The PDK used here is ASAP7 with modified .lib files: the timing, capacitance and power values were changed, while the .lef, .gds and wire RC files are unchanged. All results below are for the modified .lib, and differ from what the original PDK gives.

## config.mk

```make
export PLATFORM = asap7
export DESIGN_NAME = branch_seq_ctrl
export DESIGN_NICKNAME = d
export VERILOG_FILES = /design/src/rtl/branch_seq_ctrl.sv
export SDC_FILE = /design/constraint.sdc
export NUM_CORES = 1
export LEC_CHECK = 0
export BUFFER_PORTS_ARGS = -buffer_cell BUFx3_ASAP7_75t_R
export CAP_MARGIN = 20
export CORE_MARGIN = 1
export CORE_UTILIZATION = 23
export CORNER = WC
export CTS_BUF_LIST = BUFx2_ASAP7_75t_R BUFx4_ASAP7_75t_R BUFx8_ASAP7_75t_R
export DETAILED_ROUTE_END_ITERATION = 7
export PLACE_DENSITY = 0.49
export SETUP_SLACK_MARGIN = 5.0
export SYNTH_ARGS = -nofsm -noshare
export SYNTH_HDL_FRONTEND = slang
export SYNTH_SLANG_ARGS = --single-unit
export WC_NLDM_LIB_FILES = /design/modified/asap7sc7p5t_AO_RVT_SS_nldm_211120.lib /design/modified/asap7sc7p5t_INVBUF_RVT_SS_nldm_220122.lib /design/modified/asap7sc7p5t_OA_RVT_SS_nldm_211120.lib /design/modified/asap7sc7p5t_SIMPLE_RVT_SS_nldm_211120.lib /design/modified/asap7sc7p5t_SEQ_RVT_SS_nldm_220123.lib
```

## constraint.sdc

```tcl
# times in ps, capacitances in fF
create_clock -name i_clk -period 744 [get_ports i_clk]
set_input_delay 0 -clock i_clk [delete_from_list [all_inputs] [get_ports i_clk]]
set_output_delay 0 -clock i_clk [all_outputs]
set_load 0.5 [all_outputs]
```

## src/rtl/branch_seq_ctrl.sv

```systemverilog
// branch_seq_ctrl: sequences control-flow redirection for the 5-stage pipeline.
// A taken branch resolved in EX redirects the PC in the same cycle and squashes
// the wrong-path fetch. A redirect that arrives under stall is deferred until
// the stall releases. The delay slot is tracked through EX so that a nullified
// slot instruction gets its side effects suppressed there.
//
// Optional feature macro: BRANCH_STATS_EN (adds saturating statistics counters).
//
// Ports:
//   i_clk               pipeline clock
//   i_reset             synchronous, active-high reset
//   i_ex_valid          EX holds a valid, un-killed control instruction
//   i_j                 branch taken from condition handler
//   i_n_out             nullify request (already qualified by taken)
//   i_ta                branch target computed in EX
//   i_stall             hazard-unit freeze of IF/ID/EX
//   o_pc_sel            1 = PC loads o_pc_target, 0 = PC+4 (combinational)
//   o_pc_target         redirect address (combinational, 0 when idle)
//   o_if_kill           squash the instruction moving IF->ID (combinational)
//   o_ex_kill           suppress writes of the instruction in EX
//   o_redirect_pending  a stalled taken branch is waiting to redirect
//   o_taken_cnt         (BRANCH_STATS_EN) redirect cycles, saturating
//   o_null_cnt          (BRANCH_STATS_EN) nullified slot exits, saturating
module branch_seq_ctrl #(
   parameter int unsigned AW = 32
`ifdef BRANCH_STATS_EN
   ,parameter int unsigned CW = 16
`endif
) (
   input  logic          i_clk,
   input  logic          i_reset,
   input  logic          i_ex_valid,
   input  logic          i_j,
   input  logic          i_n_out,
   input  logic [AW-1:0] i_ta,
   input  logic          i_stall,
   output logic          o_pc_sel,
   output logic [AW-1:0] o_pc_target,
   output logic          o_if_kill,
   output logic          o_ex_kill,
   output logic          o_redirect_pending
`ifdef BRANCH_STATS_EN
   ,output logic [CW-1:0] o_taken_cnt,
   output logic [CW-1:0] o_null_cnt
`endif
);

   typedef enum logic [1:0] {
      ST_IDLE = 2'd0,
      ST_PEND = 2'd1,
      ST_SLOT = 2'd2
   } state_t;

   state_t        r_state;
   state_t        w_state_nxt;
   logic [AW-1:0] r_tgt;
   logic [AW-1:0] w_tgt_nxt;
   logic          r_n;
   logic          w_n_nxt;

   logic          w_fire;
   logic          w_redirect;
   logic [AW-1:0] w_target;
   logic          w_ex_kill;
   logic          w_pending;
   logic          w_null_exit;

   // State, deferred target and slot-nullify flag.
   always_ff @(posedge i_clk) begin
      if (i_reset) begin
         r_state <= ST_IDLE;
         r_tgt   <= '0;
         r_n     <= 1'b0;
      end else begin
         r_state <= w_state_nxt;
         r_tgt   <= w_tgt_nxt;
         r_n     <= w_n_nxt;
      end
   end

   // A slot instruction that is being killed cannot itself redirect.
   assign w_fire = ((r_state == ST_IDLE) || ((r_state == ST_SLOT) && !r_n))
                   && i_ex_valid && i_j;

   // Next-state and same-cycle redirect outputs.
   always_comb begin
      w_state_nxt = r_state;
      w_tgt_nxt   = r_tgt;
      w_n_nxt     = r_n;
      w_redirect  = 1'b0;
      w_target    = '0;
      w_ex_kill   = 1'b0;
      w_pending   = 1'b0;
      w_null_exit = 1'b0;

      case (r_state)
         ST_IDLE: begin
            if (w_fire) begin
               w_n_nxt = i_n_out;
               if (i_stall) begin
                  w_tgt_nxt   = i_ta;
                  w_state_nxt = ST_PEND;
               end else begin
                  w_redirect  = 1'b1;
                  w_target    = i_ta;
                  w_state_nxt = ST_SLOT;
               end
            end
         end
         ST_PEND: begin
            // The same frozen branch sits in EX, so its live inputs are ignored.
            w_pending = 1'b1;
            if (!i_stall) begin
               w_redirect  = 1'b1;
               w_target    = r_tgt;
               w_state_nxt = ST_SLOT;
            end
         end
         ST_SLOT: begin
            w_ex_kill = r_n;
            if (!i_stall) begin
               if (r_n) begin
                  w_null_exit = 1'b1;
                  w_state_nxt = ST_IDLE;
               end else if (w_fire) begin
                  // Branch in an un-nullified delay slot: redirect again.
                  w_redirect  = 1'b1;
                  w_target    = i_ta;
                  w_n_nxt     = i_n_out;
                  w_state_nxt = ST_SLOT;
               end else begin
                  w_state_nxt = ST_IDLE;
               end
            end
         end
         default: begin
            w_state_nxt = ST_IDLE;
         end
      endcase

      // All outputs are forced quiet while reset is held.
      if (i_reset) begin
         w_redirect  = 1'b0;
         w_target    = '0;
         w_ex_kill   = 1'b0;
         w_pending   = 1'b0;
         w_null_exit = 1'b0;
      end
   end

   assign o_pc_sel           = w_redirect;
   assign o_if_kill          = w_redirect;
   assign o_pc_target        = w_target;
   assign o_ex_kill          = w_ex_kill;
   assign o_redirect_pending = w_pending;

`ifdef BRANCH_STATS_EN
   logic [CW-1:0] r_taken_cnt;
   logic [CW-1:0] r_null_cnt;

   // Saturating event counters.
   always_ff @(posedge i_clk) begin
      if (i_reset) begin
         r_taken_cnt <= '0;
         r_null_cnt  <= '0;
      end else begin
         if (w_redirect && (r_taken_cnt != {CW{1'b1}}))
            r_taken_cnt <= r_taken_cnt + CW'(1);
         if (w_null_exit && (r_null_cnt != {CW{1'b1}}))
            r_null_cnt <= r_null_cnt + CW'(1);
      end
   end

   assign o_taken_cnt = r_taken_cnt;
   assign o_null_cnt  = r_null_cnt;
`endif

endmodule

```

## asap7_excerpts/config.mk

```make
# Excerpt of asap7/config.mk
# A value set with ?= is a default, which the design's own settings replace.
export DONT_USE_CELLS          = *x1p*_ASAP7* *xp*_ASAP7*
export DONT_USE_CELLS          += SDF* ICG*
export PLACE_DENSITY ?= 0.60
export MIN_ROUTING_LAYER       ?= M2
export MIN_CLK_ROUTING_LAYER   ?= M4
export MAX_ROUTING_LAYER       ?= M7
```

## asap7_excerpts/tech.lef

```lef
# Excerpt of asap7/lef/asap7_tech_1x_201209.lef
LAYER M2
  TYPE ROUTING ;
  DIRECTION HORIZONTAL ;
  WIDTH 0.018 ;
  PITCH 0.045 0.036 ;
END M2
LAYER M3
  TYPE ROUTING ;
  DIRECTION VERTICAL ;
  PITCH 0.036 ;
  WIDTH 0.018 ;
END M3
LAYER M4
  TYPE ROUTING ;
  DIRECTION HORIZONTAL ;
  PITCH 0.048 ;
  WIDTH 0.024 ;
END M4
LAYER M5
  TYPE ROUTING ;
  DIRECTION VERTICAL ;
  PITCH 0.048 ;
  WIDTH 0.024 ;
END M5
LAYER M6
  TYPE ROUTING ;
  DIRECTION HORIZONTAL ;
  PITCH 0.064 ;
  WIDTH 0.032 ;
END M6
LAYER M7
  TYPE ROUTING ;
  DIRECTION VERTICAL ;
  PITCH 0.064 ;
  WIDTH 0.032 ;
  TYPE ROUTING ;
  DIRECTION VERTICAL ;
END M7
# Excerpt of asap7/lef/asap7sc7p5t_28_R_1x_220121a.lef
SITE asap7sc7p5t
  CLASS CORE ;
  SIZE 0.054 BY 0.270 ;
END asap7sc7p5t
```

## asap7_excerpts/setRC.tcl

```tcl
# Excerpt of asap7/setRC.tcl
# Resistance in kohm and capacitance in fF, per um of wire. Final timing uses extracted values instead.
set_layer_rc -layer M2 -resistance 4.62311E-02 -capacitance 1.84542E-01
set_layer_rc -layer M3 -resistance 3.63251E-02 -capacitance 1.53955E-01
set_layer_rc -layer M4 -resistance 2.03083E-02 -capacitance 1.89434E-01
set_layer_rc -layer M5 -resistance 1.93005E-02 -capacitance 1.71593E-01
set_layer_rc -layer M6 -resistance 1.18619E-02 -capacitance 1.76146E-01
set_layer_rc -layer M7 -resistance 1.25311E-02 -capacitance 1.47030E-01
set_wire_rc -signal -resistance 3.23151E-02 -capacitance 1.73323E-01
set_wire_rc -clock -resistance 5.13971E-02 -capacitance 1.44549E-01
```

## asap7_excerpts/modified/cells.lib

```liberty
/* modified .lib: these are not the original PDK's values */
/* Excerpt of the modified library that the flow read. Cells: for some kinds of gate, the type with
   the most instances after synthesis of the first run. It also covers part of the worst setup path
   after synthesis of the first run. Delay tables are given for some arcs of that path, cut to the
   rows and columns near its slews and loads. Where several tables fit an arc's edges, the slowest
   sets its delay; tables that set no delay on this path are left out. Further tables are examples,
   with their first few index points only. Units and nominal conditions, the same in each file, are
   given once. Everything else is left out. */
/* /design/modified/asap7sc7p5t_AO_RVT_SS_nldm_211120.lib (modified) */
library (asap7sc7p5t_AO_RVT_SS_nldm_211120) {
  delay_model : table_lookup;
  capacitive_load_unit (1,ff);
  leakage_power_unit : "1pW";
  time_unit : "1ps";
  voltage_unit : "1V";
  nom_voltage : 0.63;
  lu_table_template (delay_template_7x7_x1) {
    variable_1 : input_net_transition;
    variable_2 : total_output_net_capacitance;
  }
  cell (AO21x1_ASAP7_75t_R) {
    area : 0.08748;
    leakage_power () {
      value : 893.519;
    }
    pin (Y) {
      direction : output;
      function : "(A1 * A2) + (B)";
      max_capacitance : 46.08;
      timing () {
        related_pin : "A2";
        timing_sense : positive_unate;
        timing_type : combinational;
        cell_rise (delay_template_7x7_x1) {
          index_1 ("10, 20, 40");
          index_2 ("0.72, 1.44, 2.88");
          values ( \
            "33.2141, 39.894, 52.2062", \
            "37.4074, 44.0732, 56.4079", \
            "44.5448, 51.2723, 63.5926" \
          );
        }
      }
    }
    pin (A1) {
      direction : input;
      capacitance : 0.540231;
    }
    pin (A2) {
      direction : input;
      capacitance : 0.554665;
    }
    pin (B) {
      direction : input;
      capacitance : 0.555598;
    }
  }
}
/* /design/modified/asap7sc7p5t_INVBUF_RVT_SS_nldm_220122.lib (modified) */
library (asap7sc7p5t_INVBUF_RVT_SS_nldm_211120) {
  lu_table_template (delay_template_7x7_x1) {
    variable_1 : input_net_transition;
    variable_2 : total_output_net_capacitance;
  }
  cell (BUFx2_ASAP7_75t_R) {
    area : 0.0729;
    leakage_power () {
      value : 1074.96;
    }
    pin (Y) {
      direction : output;
      function : "A";
      max_capacitance : 92.16;
      timing () {
        related_pin : "A";
        timing_sense : positive_unate;
        timing_type : combinational;
        cell_rise (delay_template_7x7_x1) {
          index_1 ("5, 10, 20, 40, 80");
          index_2 ("1.44, 2.88, 5.76");
          values ( \
            "20.502, 24.952, 33.0669", \
            "22.0955, 26.5655, 34.5969", \
            "25.1135, 29.5431, 37.6655", \
            "30.8297, 35.2766, 43.4065", \
            "39.3905, 43.9627, 52.1991" \
          );
        }
      }
    }
    pin (A) {
      direction : input;
      capacitance : 0.44572;
    }
  }
  cell (INVx1_ASAP7_75t_R) {
    area : 0.04374;
    leakage_power () {
      value : 615.227;
    }
    pin (Y) {
      direction : output;
      function : "!A";
      max_capacitance : 46.08;
      timing () {
        related_pin : "A";
        timing_sense : negative_unate;
        timing_type : combinational;
        cell_rise (delay_template_7x7_x1) {
          index_1 ("5, 10, 20");
          index_2 ("0.72, 1.44");
          values ( \
            "10.0354, 14.7695", \
            "11.8226, 16.5894", \
            "15.3621, 20.2291" \
          );
        }
      }
    }
    pin (A) {
      direction : input;
      capacitance : 0.54404;
    }
  }
}
/* /design/modified/asap7sc7p5t_OA_RVT_SS_nldm_211120.lib (modified) */
library (asap7sc7p5t_OA_RVT_SS_nldm_211120) {
  lu_table_template (delay_template_7x7_x1) {
    variable_1 : input_net_transition;
    variable_2 : total_output_net_capacitance;
  }
  power_lut_template (power_template_7x7_x1) {
    variable_1 : input_transition_time;
    variable_2 : total_output_net_capacitance;
  }
  cell (OA211x2_ASAP7_75t_R) {
    area : 0.11664;
    leakage_power () {
      value : 1010.12;
    }
    pin (Y) {
      direction : output;
      function : "(A1 * B * C) + (A2 * B * C)";
      max_capacitance : 92.16;
      timing () {
        related_pin : "B";
        timing_sense : positive_unate;
        timing_type : combinational;
        when : "(A1 * !A2 * C)";
        cell_rise (delay_template_7x7_x1) {
          index_1 ("10, 20");
          index_2 ("1.44, 2.88, 5.76");
          values ( \
            "47.103, 54.7342, 67.5273", \
            "50.1948, 57.8182, 70.6056" \
          );
        }
      }
      internal_power () {
        related_pin : "C";
        when : "(!A1 * A2 * B)";
        rise_power (power_template_7x7_x1) {
          index_1 ("5, 10");
          index_2 ("1.44, 2.88");
          values ( \
            "0.190349, 0.195338", \
            "0.189454, 0.194457" \
          );
        }
      }
    }
    pin (A1) {
      direction : input;
      capacitance : 0.352964;
    }
    pin (A2) {
      direction : input;
      capacitance : 0.375494;
    }
    pin (B) {
      direction : input;
      capacitance : 0.284655;
    }
    pin (C) {
      direction : input;
      capacitance : 0.292622;
    }
  }
}
/* /design/modified/asap7sc7p5t_SIMPLE_RVT_SS_nldm_211120.lib (modified) */
library (asap7sc7p5t_SIMPLE_RVT_SS_nldm_211120) {
  lu_table_template (delay_template_7x7_x1) {
    variable_1 : input_net_transition;
    variable_2 : total_output_net_capacitance;
  }
  power_lut_template (power_template_7x7_x1) {
    variable_1 : input_transition_time;
    variable_2 : total_output_net_capacitance;
  }
  cell (AND2x4_ASAP7_75t_R) {
    area : 0.1458;
    leakage_power () {
      value : 2619.81;
    }
    pin (Y) {
      direction : output;
      function : "(A * B)";
      max_capacitance : 184.32;
      internal_power () {
        related_pin : "B";
        rise_power (power_template_7x7_x1) {
          index_1 ("5, 10");
          index_2 ("2.88, 5.76, 11.52");
          values ( \
            "0.373367, 0.389414, 0.403851", \
            "0.367914, 0.383448, 0.398105" \
          );
        }
      }
    }
    pin (A) {
      direction : input;
      capacitance : 0.857532;
    }
    pin (B) {
      direction : input;
      capacitance : 0.823386;
    }
  }
  cell (AND4x2_ASAP7_75t_R) {
    area : 0.11664;
    pin (Y) {
      direction : output;
      function : "(A * B * C * D)";
      max_capacitance : 92.16;
      timing () {
        related_pin : "A";
        timing_sense : positive_unate;
        timing_type : combinational;
        cell_rise (delay_template_7x7_x1) {
          index_1 ("40, 80, 160");
          index_2 ("2.88, 5.76, 11.52");
          values ( \
            "99.4618, 118.009, 149.732", \
            "116.95, 135.532, 167.247", \
            "143.376, 162.285, 194.576" \
          );
        }
      }
    }
    pin (A) {
      direction : input;
      capacitance : 0.496726;
    }
    pin (B) {
      direction : input;
      capacitance : 0.45913;
    }
    pin (C) {
      direction : input;
      capacitance : 0.455864;
    }
    pin (D) {
      direction : input;
      capacitance : 0.47177;
    }
  }
  cell (NAND2x1_ASAP7_75t_R) {
    area : 0.08748;
    leakage_power () {
      value : 591.542;
    }
    pin (Y) {
      direction : output;
      function : "(!A) + (!B)";
      max_capacitance : 46.08;
      timing () {
        related_pin : "A";
        timing_sense : negative_unate;
        timing_type : combinational;
        cell_rise (delay_template_7x7_x1) {
          index_1 ("5, 10, 20");
          index_2 ("0.72, 1.44, 2.88");
          values ( \
            "23.0972, 30.421, 44.76", \
            "25.6342, 33.0209, 47.4194", \
            "31.093, 38.4348, 52.8338" \
          );
        }
      }
    }
    pin (A) {
      direction : input;
      capacitance : 0.63818;
    }
    pin (B) {
      direction : input;
      capacitance : 0.637866;
    }
  }
  cell (OR3x1_ASAP7_75t_R) {
    area : 0.08748;
    leakage_power () {
      value : 516.748;
    }
    pin (Y) {
      direction : output;
      function : "(A) + (B) + (C)";
      max_capacitance : 46.08;
      timing () {
        related_pin : "A";
        timing_sense : positive_unate;
        timing_type : combinational;
        cell_rise (delay_template_7x7_x1) {
          index_1 ("5, 10");
          index_2 ("0.72, 1.44, 2.88");
          values ( \
            "15.2081, 19.0609, 26.4436", \
            "16.5868, 20.4586, 27.876" \
          );
        }
      }
    }
    pin (A) {
      direction : input;
      capacitance : 0.516228;
    }
    pin (B) {
      direction : input;
      capacitance : 0.480249;
    }
    pin (C) {
      direction : input;
      capacitance : 0.480739;
    }
  }
}
/* /design/modified/asap7sc7p5t_SEQ_RVT_SS_nldm_220123.lib (modified) */
library (asap7sc7p5t_SEQ_RVT_SS_nldm_220123) {
  lu_table_template (delay_template_7x7) {
    variable_1 : input_net_transition;
    variable_2 : total_output_net_capacitance;
  }
  power_lut_template (passive_power_template_7x1) {
    variable_1 : input_transition_time;
  }
  cell (DFFHQNx1_ASAP7_75t_R) {
    area : 0.2916;
    leakage_power () {
      value : 2266.73;
    }
    pin (QN) {
      direction : output;
      function : "IQN";
      max_capacitance : 46.08;
      timing () {
        related_pin : "CLK";
        timing_sense : non_unate;
        timing_type : rising_edge;
        cell_rise (delay_template_7x7) {
          index_1 ("5, 10, 20");
          index_2 ("1.44, 2.88, 5.76");
          values ( \
            "110.21, 128.227, 158.628", \
            "112.805, 130.83, 161.225", \
            "118.097, 136.116, 166.523" \
          );
        }
      }
    }
    pin (CLK) {
      direction : input;
      capacitance : 0.401974;
      internal_power () {
        when : "(!D * !QN)";
        fall_power (passive_power_template_7x1) {
          index_1 ("5, 10");
          values ( \
            "0.469354, 0.467167" \
          );
        }
      }
    }
    pin (D) {
      direction : input;
      capacitance : 0.472253;
    }
    ff (IQN,IQNN) {
      clocked_on : "CLK";
      next_state : "!D";
    }
  }
}
```

(results with the modified .lib)
* Use of the excerpt's cells after synthesis of the first run *
instances and area
  library cell      number  area (sq um)
  BUFx2             50      3.645
  INVx1             39      1.706
  DFFHQNx1          35      10.206
  OA211x2           32      3.732
  AO21x1            32      2.799
  AND2x4            28      4.082
  NAND2x1           2       0.175
  OR3x1             2       0.175
  AND4x2            1       0.117
  other types (13)  57      7.421
  total             278     34.059

* Slew, load and delay along the worst setup path after synthesis of the first run *
No wires, ideal clock.

start of the path
  kind = register to register
  launch clock arrival = 0.0 ps

arcs
  library cell  pins       edges         input transition (ps)  fanout  output load (fF)  cell delay (ps)  output arrival (ps)
  DFFHQNx1      CLK to QN  rise to rise  0.0                    6       3.44              131.5            131.5
  AND4x2        A to Y     rise to rise  95.4                   6       3.76              127.8            259.3
  BUFx2         A to Y     rise to rise  68.2                   10      5.54              49.0             308.3
  AO21x1        A2 to Y    rise to rise  38.5                   1       0.28              39.9             348.2
  OA211x2       B to Y     rise to rise  15.7                   1       0.45              43.6             391.8
  BUFx2         A to Y     rise to rise  18.4                   1       0.47              21.6             413.5

end of the path
  data arrival time = 413.5 ps
  data required time = 705.1 ps
  setup slack = 291.6 ps

(results with the modified .lib)
==> reports/metrics.yaml, run 1 <==
drt.antenna.violating_nets: 0
max_clock_freq_ghz: 1.600
report.final.slew_viol_count: 0
synth-warning-count: 1
die-width_um: 14.17
core_area_um2: 143.7
clk_latency_ps: 65
top_level_ports: 74
post_synthesis_net_count: 316
synth_seq_area_share: 0.2997
internal_power_uw: 86.23
placed_cells_incl_taps: 386
setup.worst_path.start_class: "flip-flop"
critPathRequiredTime_ps: 744
post-synth-top-area-cell: "DFFHQNx1"
setup-violations-final: 0
postLayoutCoreUtil: 0.3102
power.leakage_nw: 411.1
grt.total_usage: 0.05119
port_buffers: 73
mean_area_per_synthesized_cell_um2: 0.1225
netlist_top_cells_count: "50 x BUFx2, 39 x INVx1, 35 x DFFHQNx1, 32 x AO21x1, 32 x OA211x2"
dpl_cell_area_um2: 38.90
grt_start_max_net_pins: 70
post_synth_main_area_contributors: "DFFHQNx1 30%, AND2x4 12%, AO22x2 12%, OA211x2 11%, BUFx2 11%"
drt-wirelength-per-cell_um: 1.728
clk_network_pwr_share: 0.292
worst-path-max-fanout: 18
post-cts-setup-buffers: 0
cp_data_arrival_time_ps: 625
initial_drc_count: 59
outcome: "complete, no violations"
routed_via_density: 5.865
final_area_um2: 44.57
ratio_of_final_minimum_period_to_clock_period: 0.8399
netlist-cell-type-count: 22
synth_area_um2: 34.06
postSynth.topFlopCell: "DFFHQNx1"
r2r.worst_path.cells: 5
clock_tree.htree_level_count: 2
measured_slew_at_the_worst_slew_check_pin_ps: 274.0
gp_congestion: 0.4946
via_count_of_the_first_global_routing_pass: 2816
initial_core_util: 0.2370
pwrdens_nw_per_um2: 2481
half_perimeter_wire_length_of_the_detailed_placement_result_um: 498.1
slew_headroom: 0.1436
tritoncts: "built"
power_frac_comb: 0.258
setup_ws_ps: 119.1
max_cap_violations: 0
synth_seq_cells: 35
seq_power_share: 0.450
irDropWorstVdd_mv: 0.5921
cp-end-kind: "output port"
first_pass_grt_wire_length_mm: 1.290
holdCritPathClass: "input pin to flip-flop"
totalNegativeSetupSlack_ps: 0
rows: 44
number_of_failing_hold_endpoints_at_the_final_stage: 0
final_nets: 408
switchingPower_uw: 23.95
post-route-drc-count: 0
timing.setup.critical_path_class: "flip-flop to output port"
post_synth_inst_count: 278
drtPass1Iterations: 4
layout-area-overhead-vs-synth_pct: 30.86
share_of_the_synthesized_area_in_the_top_cell_type: 0.2997
cts-buffers-inserted: 5
die_h_um: 14.17
finalNonFillerCells: 459
swShare: 0.2166
cts_sinks: 35
postSynth.asyncResetShare: 0
unrepaired_setup_endpoints_after_global_routing: "false"
antenna_cells: 0
finClkSkew_ps: 3.096
clkSlewWorstSetupHoldPaths_ps: 26
layout-drive-gt1-share: 0.6739
cts.path.max_buffers: 2
min_period_ps: 624.9
die_area_um2: 200.7
routed-via-count: 2692
synth_most_common_cell: "BUFx2"
overflow: 0
ctsRootBufferMaster: "BUFx4"
instance_count_along_the_most_critical_hold_path: 4
preCtsSetupSlack_ps: 196.8
routed_wl_um: 793
==> final timing paths <==
check	slack [ps]	start	end
setup / recovery	119	r_state[1]$_SDFFE_PP0P_	o_pc_target[1]
hold / removal	13	i_ex_valid	r_n$_SDFFE_PP0P_
setup reg to reg	226	r_state[1]$_SDFFE_PP0P_	r_state[1]$_SDFFE_PP0P_
hold reg to reg	154	r_n$_SDFFE_PP0P_	r_n$_SDFFE_PP0P_
==> critical path: stages, from the launching register on <==
cell	delay (ps)
DFFHQNx1	150
OR2x2	44
AND5x2	151
BUFx3	71
AO22x1	62
AND2x2	49
BUFx3	24
==> per-stage QoR <==
| step | power [mW] | hold WS, ps |
|---|---|---|
| after floorplan | 0.07149 | 21.08 |
| after global placement | 0.07532 | 53.70 |
| after detailed placement | 0.07541 | 53.95 |
| after CTS | 0.1122 | 10.69 |
| after global routing | 0.1148 | 12.35 |
| final | 0.1106 | 12.84 |
==> placed cells by master, fill, tap and decap left out <==
cell	instances
AND2x2	6
AND2x4	28
AND3x1	3
AND4x1	2
AND4x2	1
AND5x1	1
AND5x2	1
AO21x1	32
AO22x1	4
AO22x2	28
BUFx2	66
BUFx3	77
BUFx4	5
BUFx8	2
DFFHQNx1	35
INVx1	38
INVx3	1
NAND2x1	2
NAND2x2	1
OA211x2	32
OA21x2	1
OAI21x1	2
OR2x2	1
OR3x1	2
==> cell type report <==
| class | instances | area, µm² |
|---|---|---|
| Timing Repair Buffer | 142 | 11.47 |
| Tap cell | 88 | 2.566 |
| Multi-Input combinational cell | 147 | 17.66 |
| Fill cell | 702 | 99.13 |
| Clock buffer | 8 | 0.9331 |
| Sequential cell | 35 | 10.21 |
| Inverter | 39 | 1.735 |
==> metal layers <==
| metal | wire (µm) | track usage | share of wire | vias to the layer above |
|---|---|---|---|---|
| M7 | 0 | 0 | 0 | - |
| M6 | 0 | 0 | 0 | 0 |
| M5 | 37 | 0.01786 | 0.047 | 0 |
| M4 | 85 | 0.03021 | 0.11 | 41 |
| M3 | 354 | 0.09336 | 0.45 | 135 |
| M2 | 315 | 0.1100 | 0.40 | 1415 |
| M1 | - | - | - | 1101 |
==> power by group through the flow <==
stage | clock [mW] | combinational (mW) | sequential, mW
after floorplan | 0 | 0.0202 | 0.0513
after detailed placement | 0 | 0.0240 | 0.0514
after global routing | 0.0349 | 0.0300 | 0.0499
final | 0.0323 | 0.0285 | 0.0498
after global placement | 0 | 0.0240 | 0.0513
after CTS | 0.0336 | 0.0288 | 0.0498
==> registers in the layout, indices dropped and copies added (netlist names) <==
signal,cells
r_state,2
r_n,1
r_tgt,32
==> what timing repair did <==
item | in CTS | in global routing
resized for setup | 0 | 0
hold buffers | 65 | 0
endpoints found under the setup margin | 0 | 0
endpoints found under the hold margin | 33 | 0
==> logic make-up (layout without fill, tap and decap cells) <==
family / Yosys count / in the layout / share of synthesized area
AND/OR/NAND/NOR: 48 / 48 / 0.1815
buffers and inverters: 96 / 189 / 0.1819
flip-flops: 35 / 35 / 0.2997
AO/OA/AOI/OAI: 99 / 99 / 0.3369
No activity file was read; power rests on OpenSTA's default activity.
==> inputs of run 2 (changes only) <==
==> constraint.sdc (replaced) <==
# times in ps, capacitances in fF
create_clock -name i_clk -period 600 [get_ports i_clk]
set_input_delay 0 -clock i_clk [delete_from_list [all_inputs] [get_ports i_clk]]
set_output_delay 0 -clock i_clk [all_outputs]
set_load 0.5 [all_outputs]
(results with the modified .lib)
==> run 2 against run 1 <==
  * Power increased by 17%
  * Cell area is 0.26% lower
  * Core utilization down 0.081 points
  * Global-route usage down 0.54 points
  * Clock skew about the same
  * Critical endpoint is now o_pc_target[0]
==> reports/metrics.yaml, run 2 (synthesis gave the netlist of run 1 again) <==
ctsRootBufferMaster: "BUFx4"
overflow: 0  # unchanged
largestRegisters: "r_tgt: 32 flops, r_state: 2 flops, r_n: 1 flops"
top_level_ports: 74  # unchanged
worst-path-max-fanout: 18  # unchanged
gp_congestion: 0.4973  # +0.55%
clk_latency_ps: 64  # -2 ps
min_period_ps: 535.2
max_cap_violations: 0  # unchanged
routed-via-count: 2666  # -0.97%
clock_tree.htree_level_count: 2  # unchanged
die-width_um: 14.17  # unchanged
drt-wirelength-per-cell_um: 1.613  # -6.6%
initial_drc_count: 59  # unchanged
routed_via_density: 5.796  # -1.2%
ratio_of_final_minimum_period_to_clock_period: 0.8919
cp_data_arrival_time_ps: 535  # -90 ps
number_of_failing_hold_endpoints_at_the_final_stage: 0  # unchanged
setup.worst_path.start_class: "flip-flop"
cts_sinks: 35  # unchanged
critPathTopFamily: "simple AND/OR/NAND/NOR gates"
die_h_um: 14.17  # unchanged
path_cells: "OR2x2 -> AND5x2 -> BUFx3 -> AO22x1 -> AND2x2 -> BUFx3"
grt.total_usage: 0.04584  # -0.005351
tritoncts: "built"
power.leakage_nw: 410.7  # about the same
core_area_um2: 143.7  # unchanged
initial_core_util: 0.2370  # unchanged
cp_common_cell: "BUFx3"
post-route-drc-count: 0  # unchanged
crit_path_max_incr_delay_ps: 151  # about the same
drtPass1Iterations: 3  # -1
timing.setup.critical_path_class: "flip-flop to output port"
postLayoutCoreUtil: 0.3094  # -0.0008110
via_count_of_the_first_global_routing_pass: 2709  # -3.8%
cp.buffers_inverters: 2  # unchanged
totalNegativeSetupSlack_ps: 0  # unchanged
drt.antenna.violating_nets: 0  # unchanged
max_clock_freq_ghz: 1.869
largest_register: "r_tgt"
rows: 44  # unchanged
die_area_um2: 200.7  # unchanged
irDropWorstVdd_mv: 0.5757  # -2.8%
unrepaired_setup_endpoints_after_global_routing: "false"
holdCritPathClass: "input pin to flip-flop"
cts.path.max_buffers: 2  # unchanged
ff_latch_area_um2: 10.21  # unchanged
multi_input_comb_area_um2: 17.66  # unchanged
setup-violations-final: 0  # unchanged
report.final.slew_viol_count: 0  # unchanged
finClkSkew_ps: 3.120  # +0.02443 ps
half_perimeter_wire_length_of_the_detailed_placement_result_um: 505.9  # +1.6%
critPathRequiredTime_ps: 600  # -144 ps
most_frequent_cells_in_the_layout: "79 x BUFx3, 66 x BUFx2, 38 x INVx1, 35 x DFFHQNx1"
outcome: "complete, no violations"
cp-end-kind: "output port"
grt_start_max_net_pins: 70  # unchanged
clkSlewWorstSetupHoldPaths_ps: 26  # about the same
antenna_cells: 0  # unchanged
measured_slew_at_the_worst_slew_check_pin_ps: 287.1  # +13.09 ps
final_nets: 409  # +0.25%
cp_slowest_cell: "DFFHQNx1"
first_pass_grt_wire_length_mm: 1.194  # -7.4%
layout-drive-gt1-share: 0.6747  # +0.0008767
port_buffers: 73  # unchanged
layout_commonest_cell: "BUFx3"
largest_register_ff_count: 32  # unchanged
routed_wl_um: 742  # -6.4%
slew_headroom: 0.1027  # -0.04091
cts-buffers-inserted: 5  # unchanged
pwrdens_nw_per_um2: 2905  # +17%
nFillCells: 686  # -2.3%
layout-area-overhead-vs-synth_pct: 30.52
run 2: cell count changes in the layout (fill, tap and decap cells not counted), sizes merged:
cell	before	now
INV	39	40
run 2: final timing paths:
path | startpoint | to | slack (ps) | depth (start not counted)
setup reg to reg | r_state[0]$_SDFFE_PP0P_ | r_tgt[20]$_SDFFE_PP0P_ | 109 | 3
setup / recovery | r_state[1]$_SDFFE_PP0P_ | o_pc_target[0] | 65 | 6
hold / removal | i_ta[26] | r_tgt[26]$_SDFFE_PP0P_ | 3 | 3
hold reg to reg | r_n$_SDFFE_PP0P_ | r_n$_SDFFE_PP0P_ | 153 | 2
run 2: metal layers:
metal / GRT usage / vias to the layer above / wire length [µm]
M7: 0 / - / 0
M6: 0 / 0 / 0
M5: 0.01450 / 0 / 29
M4: 0.01954 / 40 / 64
M3: 0.09227 / 122 / 347
M2: 0.09642 / 1401 / 300
M1: - / 1103 / -
run 2: worst min-delay path: stages:
cell and delay [ps]:
BUFx2 19, BUFx3 22, OA211x2 54
run 2: cell type report:
cell class,instances,share of cell area
tap,88,0.05772
clock inverter,1,0.001312
multi-input combinational,147,0.3972
sequential,35,0.2296
inverter,39,0.03903
clock buffer,7,0.01476
timing repair buffer,143,0.2604
run 2: per-stage QoR:
| step | std cells | hold slack (ps) | cell area, µm² | setup slack (ps) | total power [mW] |
|---|---|---|---|---|---|
| after CTS | 453 | 0.02351 | 43.94 | 60.33 | 0.1304 |
| after global placement | 388 | 53.60 | 39.07 | 121.9 | 0.09318 |
| final | 460 | 2.931 | 44.45 | 64.84 | 0.1291 |
| after global routing | 460 | 1.104 | 44.45 | 41.62 | 0.1342 |
| after detailed placement | 388 | 53.89 | 39.07 | 116.3 | 0.09346 |
| after floorplan | 278 | 21.08 | 34.06 | 147.6 | 0.08857 |
run 2: timing repair:
| action | 4_1_cts | 5_1_grt |
|---|---|---|
| hold buffers | 57 | 7 |
| setup buffers | 0 | 0 |
| endpoints found under the hold margin | 33 | 7 |
| endpoints found under the setup margin | 0 | 0 |
| gates resized for setup | 0 | 0 |
run 2: report_power, final:
group,total [mW],internal (mW),switching (mW)
sequential,0.0617,0.0607,0.000916
combinational,0.0352,0.0230,0.0119
clock,0.0323,0.0156,0.0166
total,0.129,0.0993,0.0294
==> inputs of run 3 (changes only) <==
--- a/config.mk
+++ b/config.mk
@@ -7,12 +7,14 @@
 export LEC_CHECK = 0
 export BUFFER_PORTS_ARGS = -buffer_cell BUFx3_ASAP7_75t_R
 export CAP_MARGIN = 20
+export CELL_PAD_IN_SITES_DETAIL_PLACEMENT = 1
+export CELL_PAD_IN_SITES_GLOBAL_PLACEMENT = 2
 export CORE_MARGIN = 1
 export CORE_UTILIZATION = 23
 export CORNER = WC
 export CTS_BUF_LIST = BUFx2_ASAP7_75t_R BUFx4_ASAP7_75t_R BUFx8_ASAP7_75t_R
 export DETAILED_ROUTE_END_ITERATION = 7
-export PLACE_DENSITY = 0.49
+export PLACE_DENSITY = 0.67
 export SETUP_SLACK_MARGIN = 5.0
 export SYNTH_ARGS = -nofsm -noshare
 export SYNTH_HDL_FRONTEND = slang
(results with the modified .lib)
==> run 3 against run 2 <==
  * Worst hold slack got worse by 1.0 ps
  * Critical path type unchanged
  * Power rose by 0.19%
  * Combinational power barely moved
  * Clock-buffer cell count is 1 lower
  * Largest cell class unchanged
  * Global-route usage is 0.30 points higher
  * Register-to-register slack better by 9 ps
==> reports/metrics.yaml, run 3 (synthesis gave the netlist of run 1 again) <==
highest-signal-layer: "M5"
clkSlewWorstSetupHoldPaths_ps: 26  # about the same
antenna_cells: 0  # unchanged
drt-wirelength-per-cell_um: 1.742  # +8.0%
m2Wirelength_um: 341  # +14%
clk_latency_ps: 64  # about the same
multi_input_comb_area_um2: 17.66  # unchanged
power_frac_comb: 0.272  # about the same
setup-violations-final: 0  # unchanged
max_cap_violations: 0  # unchanged
nFillCells: 870  # +27%
postLayoutCoreUtil: 0.3077  # -0.001624
largest_register: "r_tgt"
outcome: "complete, no violations"
switchingPower_uw: 30.67  # +4.3%
internal_power_uw: 98.32  # -1.0%
cts-buffers-inserted: 5  # unchanged
layout-drive-gt1-share: 0.6721  # -0.002644
initial_drc_count: 36  # -39%
ctsResizeCount: 0  # unchanged
cts.path.max_buffers: 2  # unchanged
final_nets: 406  # -0.73%
holdCritPathClass: "input pin to flip-flop"
die_h_um: 14.17  # unchanged
setup.worst_path.start_class: "flip-flop"
path_cells: "OR2x2 -> AND5x2 -> BUFx3 -> AO22x2 -> AND2x4 -> BUFx3"
post-route-drc-count: 0  # unchanged
clk_network_pwr_share: 0.252  # +0.002
critPathRequiredTime_ps: 600  # about the same
dpl_cell_area_um2: 38.81  # -0.67%
grt_start_max_net_pins: 70  # unchanged
most_frequent_cells_in_the_layout: "77 x BUFx3, 64 x BUFx2, 38 x INVx1, 35 x DFFHQNx1"
cts_sinks: 35  # unchanged
max_clock_freq_ghz: 1.773  # -5.1%
half_perimeter_wire_length_of_the_detailed_placement_result_um: 508.3  # +0.47%
top_level_ports: 74  # unchanged
ratio_of_final_minimum_period_to_clock_period: 0.9400  # +0.04811
seq_power_share: 0.476  # -0.002
pwrdens_nw_per_um2: 2926  # +0.72%
ctsRootBufferMaster: "BUFx4"
layout_commonest_cell: "BUFx3"
ff_latch_area_um2: 10.21  # unchanged
final_area_um2: 44.22  # -0.52%
layout-area-overhead-vs-synth_pct: 29.84
slew_headroom: 0.2015  # +0.09880
measured_slew_at_the_worst_slew_check_pin_ps: 255.5  # -31.62 ps
routed_wl_um: 796  # +7.3%
drt.antenna.violating_nets: 0  # unchanged
totalNegativeSetupSlack_ps: 0  # unchanged
rows: 44  # unchanged
cp_data_arrival_time_ps: 564  # +29 ps
number_of_failing_hold_endpoints_at_the_final_stage: 0  # unchanged
routed_via_density: 5.827  # +0.54%
die-width_um: 14.17  # unchanged
cp-end-kind: "output port"
clock_tree.htree_level_count: 2  # unchanged
power.leakage_nw: 407.4  # -0.79%
irDropWorstVdd_mv: 0.7225  # +25%
worst-path-max-fanout: 27  # +9
gp_congestion: 0.5139  # +3.3%
finClkSkew_ps: 3.489  # +0.3691 ps
die_area_um2: 200.7  # unchanged
routed-via-count: 2663  # -0.11%
initial_core_util: 0.2370  # unchanged
min_period_ps: 564.0  # +28.86 ps
port_buffers: 73  # unchanged
cp_slowest_cell: "DFFHQNx1"
grt.total_usage: 0.04889  # +0.003048
tritoncts: "built"
largest_register_ff_count: 32  # unchanged
crit_path_max_incr_delay_ps: 135  # -16 ps
totalPowerFinal_uw: 129.4  # +0.19%
core_area_um2: 143.7  # unchanged
unrepaired_setup_endpoints_after_global_routing: "false"
overflow: 0  # unchanged
setup_ws_ps: 35.98  # -28.86 ps
wl_m3_um: 354  # +2.0%
largestRegisters: "r_tgt: 32 flops, r_state: 2 flops, r_n: 1 flops"
wl_m4_um: 68  # +6.3%
first_pass_grt_wire_length_mm: 1.249  # +4.6%
report.final.slew_viol_count: 0  # unchanged
drtPass1Iterations: 2  # -1
preCtsSetupSlack_ps: 92.99  # -23.26 ps
cp_common_cell: "BUFx3"
timing.setup.critical_path_class: "flip-flop to output port"
swShare: 0.2370  # +0.009318
via_count_of_the_first_global_routing_pass: 2742  # +1.2%
==> run 3: power groups by stage <==
stage | combinational (mW) | clock (mW) | sequential [mW]
6_report | 0.0352 | 0.0326 | 0.0616
5_1_grt | 0.0370 | 0.0354 | 0.0617
4_1_cts | 0.0348 | 0.0337 | 0.0617
3_5_place_dp | 0.0296 | 0 | 0.0637
3_3_place_gp | 0.0296 | 0 | 0.0636
2_1_floorplan | 0.0250 | 0 | 0.0636
==> run 3: area by class of cell <==
| type | count | share of cell area |
|---|---|---|
| Clock buffer | 6 | 0.01319 |
| Clock inverter | 2 | 0.003297 |
| Inverter | 39 | 0.03924 |
| Multi-Input combinational cell | 147 | 0.3993 |
| Sequential cell | 35 | 0.2308 |
| Tap cell | 88 | 0.05803 |
| Timing Repair Buffer | 140 | 0.2562 |
==> run 3: routing by layer <==
metal  track usage  vias to the layer above
M6               0                        0
M4         0.02276                       39
M1               -                     1097
M7               0                        -
M2          0.1062                     1408
M5         0.01576                        0
M3         0.09382                      119
==> run 3: worst paths after layout <==
path	start	end	slack, ps	depth (start not counted)
worst max-delay path	r_n$_SDFFE_PP0P_	o_pc_target[18]	36	6
worst min-delay path	i_ta[0]	r_tgt[0]$_SDFFE_PP0P_	2	3
worst max register to register	r_state[0]$_SDFFE_PP0P_	r_tgt[27]$_SDFFE_PP0P_	118	3
worst min register to register	r_n$_SDFFE_PP0P_	r_n$_SDFFE_PP0P_	154	2
==> run 3: worst max-delay path, delay by kind of cell (launching register included) <==
kind,cells,cell delay (ps)
AO/OA/AOI/OAI,1,71
flip-flops,1,135
buffers and inverters,2,92
AND/OR/NAND/NOR,3,195
==> run 3: stage by stage <==
stage	std cells	hold slack [ps]
after floorplan	278	21.08
after global placement	385	54.22
after detailed placement	385	54.39
after CTS	449	0.3142
after global routing	457	0.03690
final	457	1.920
==> run 3: repair_timing <==
item | CTS | global route
setup endpoints to repair | 0 | 27
endpoints found under the hold margin | 33 | 7
setup buffers | 0 | 1
hold buffers | 56 | 7
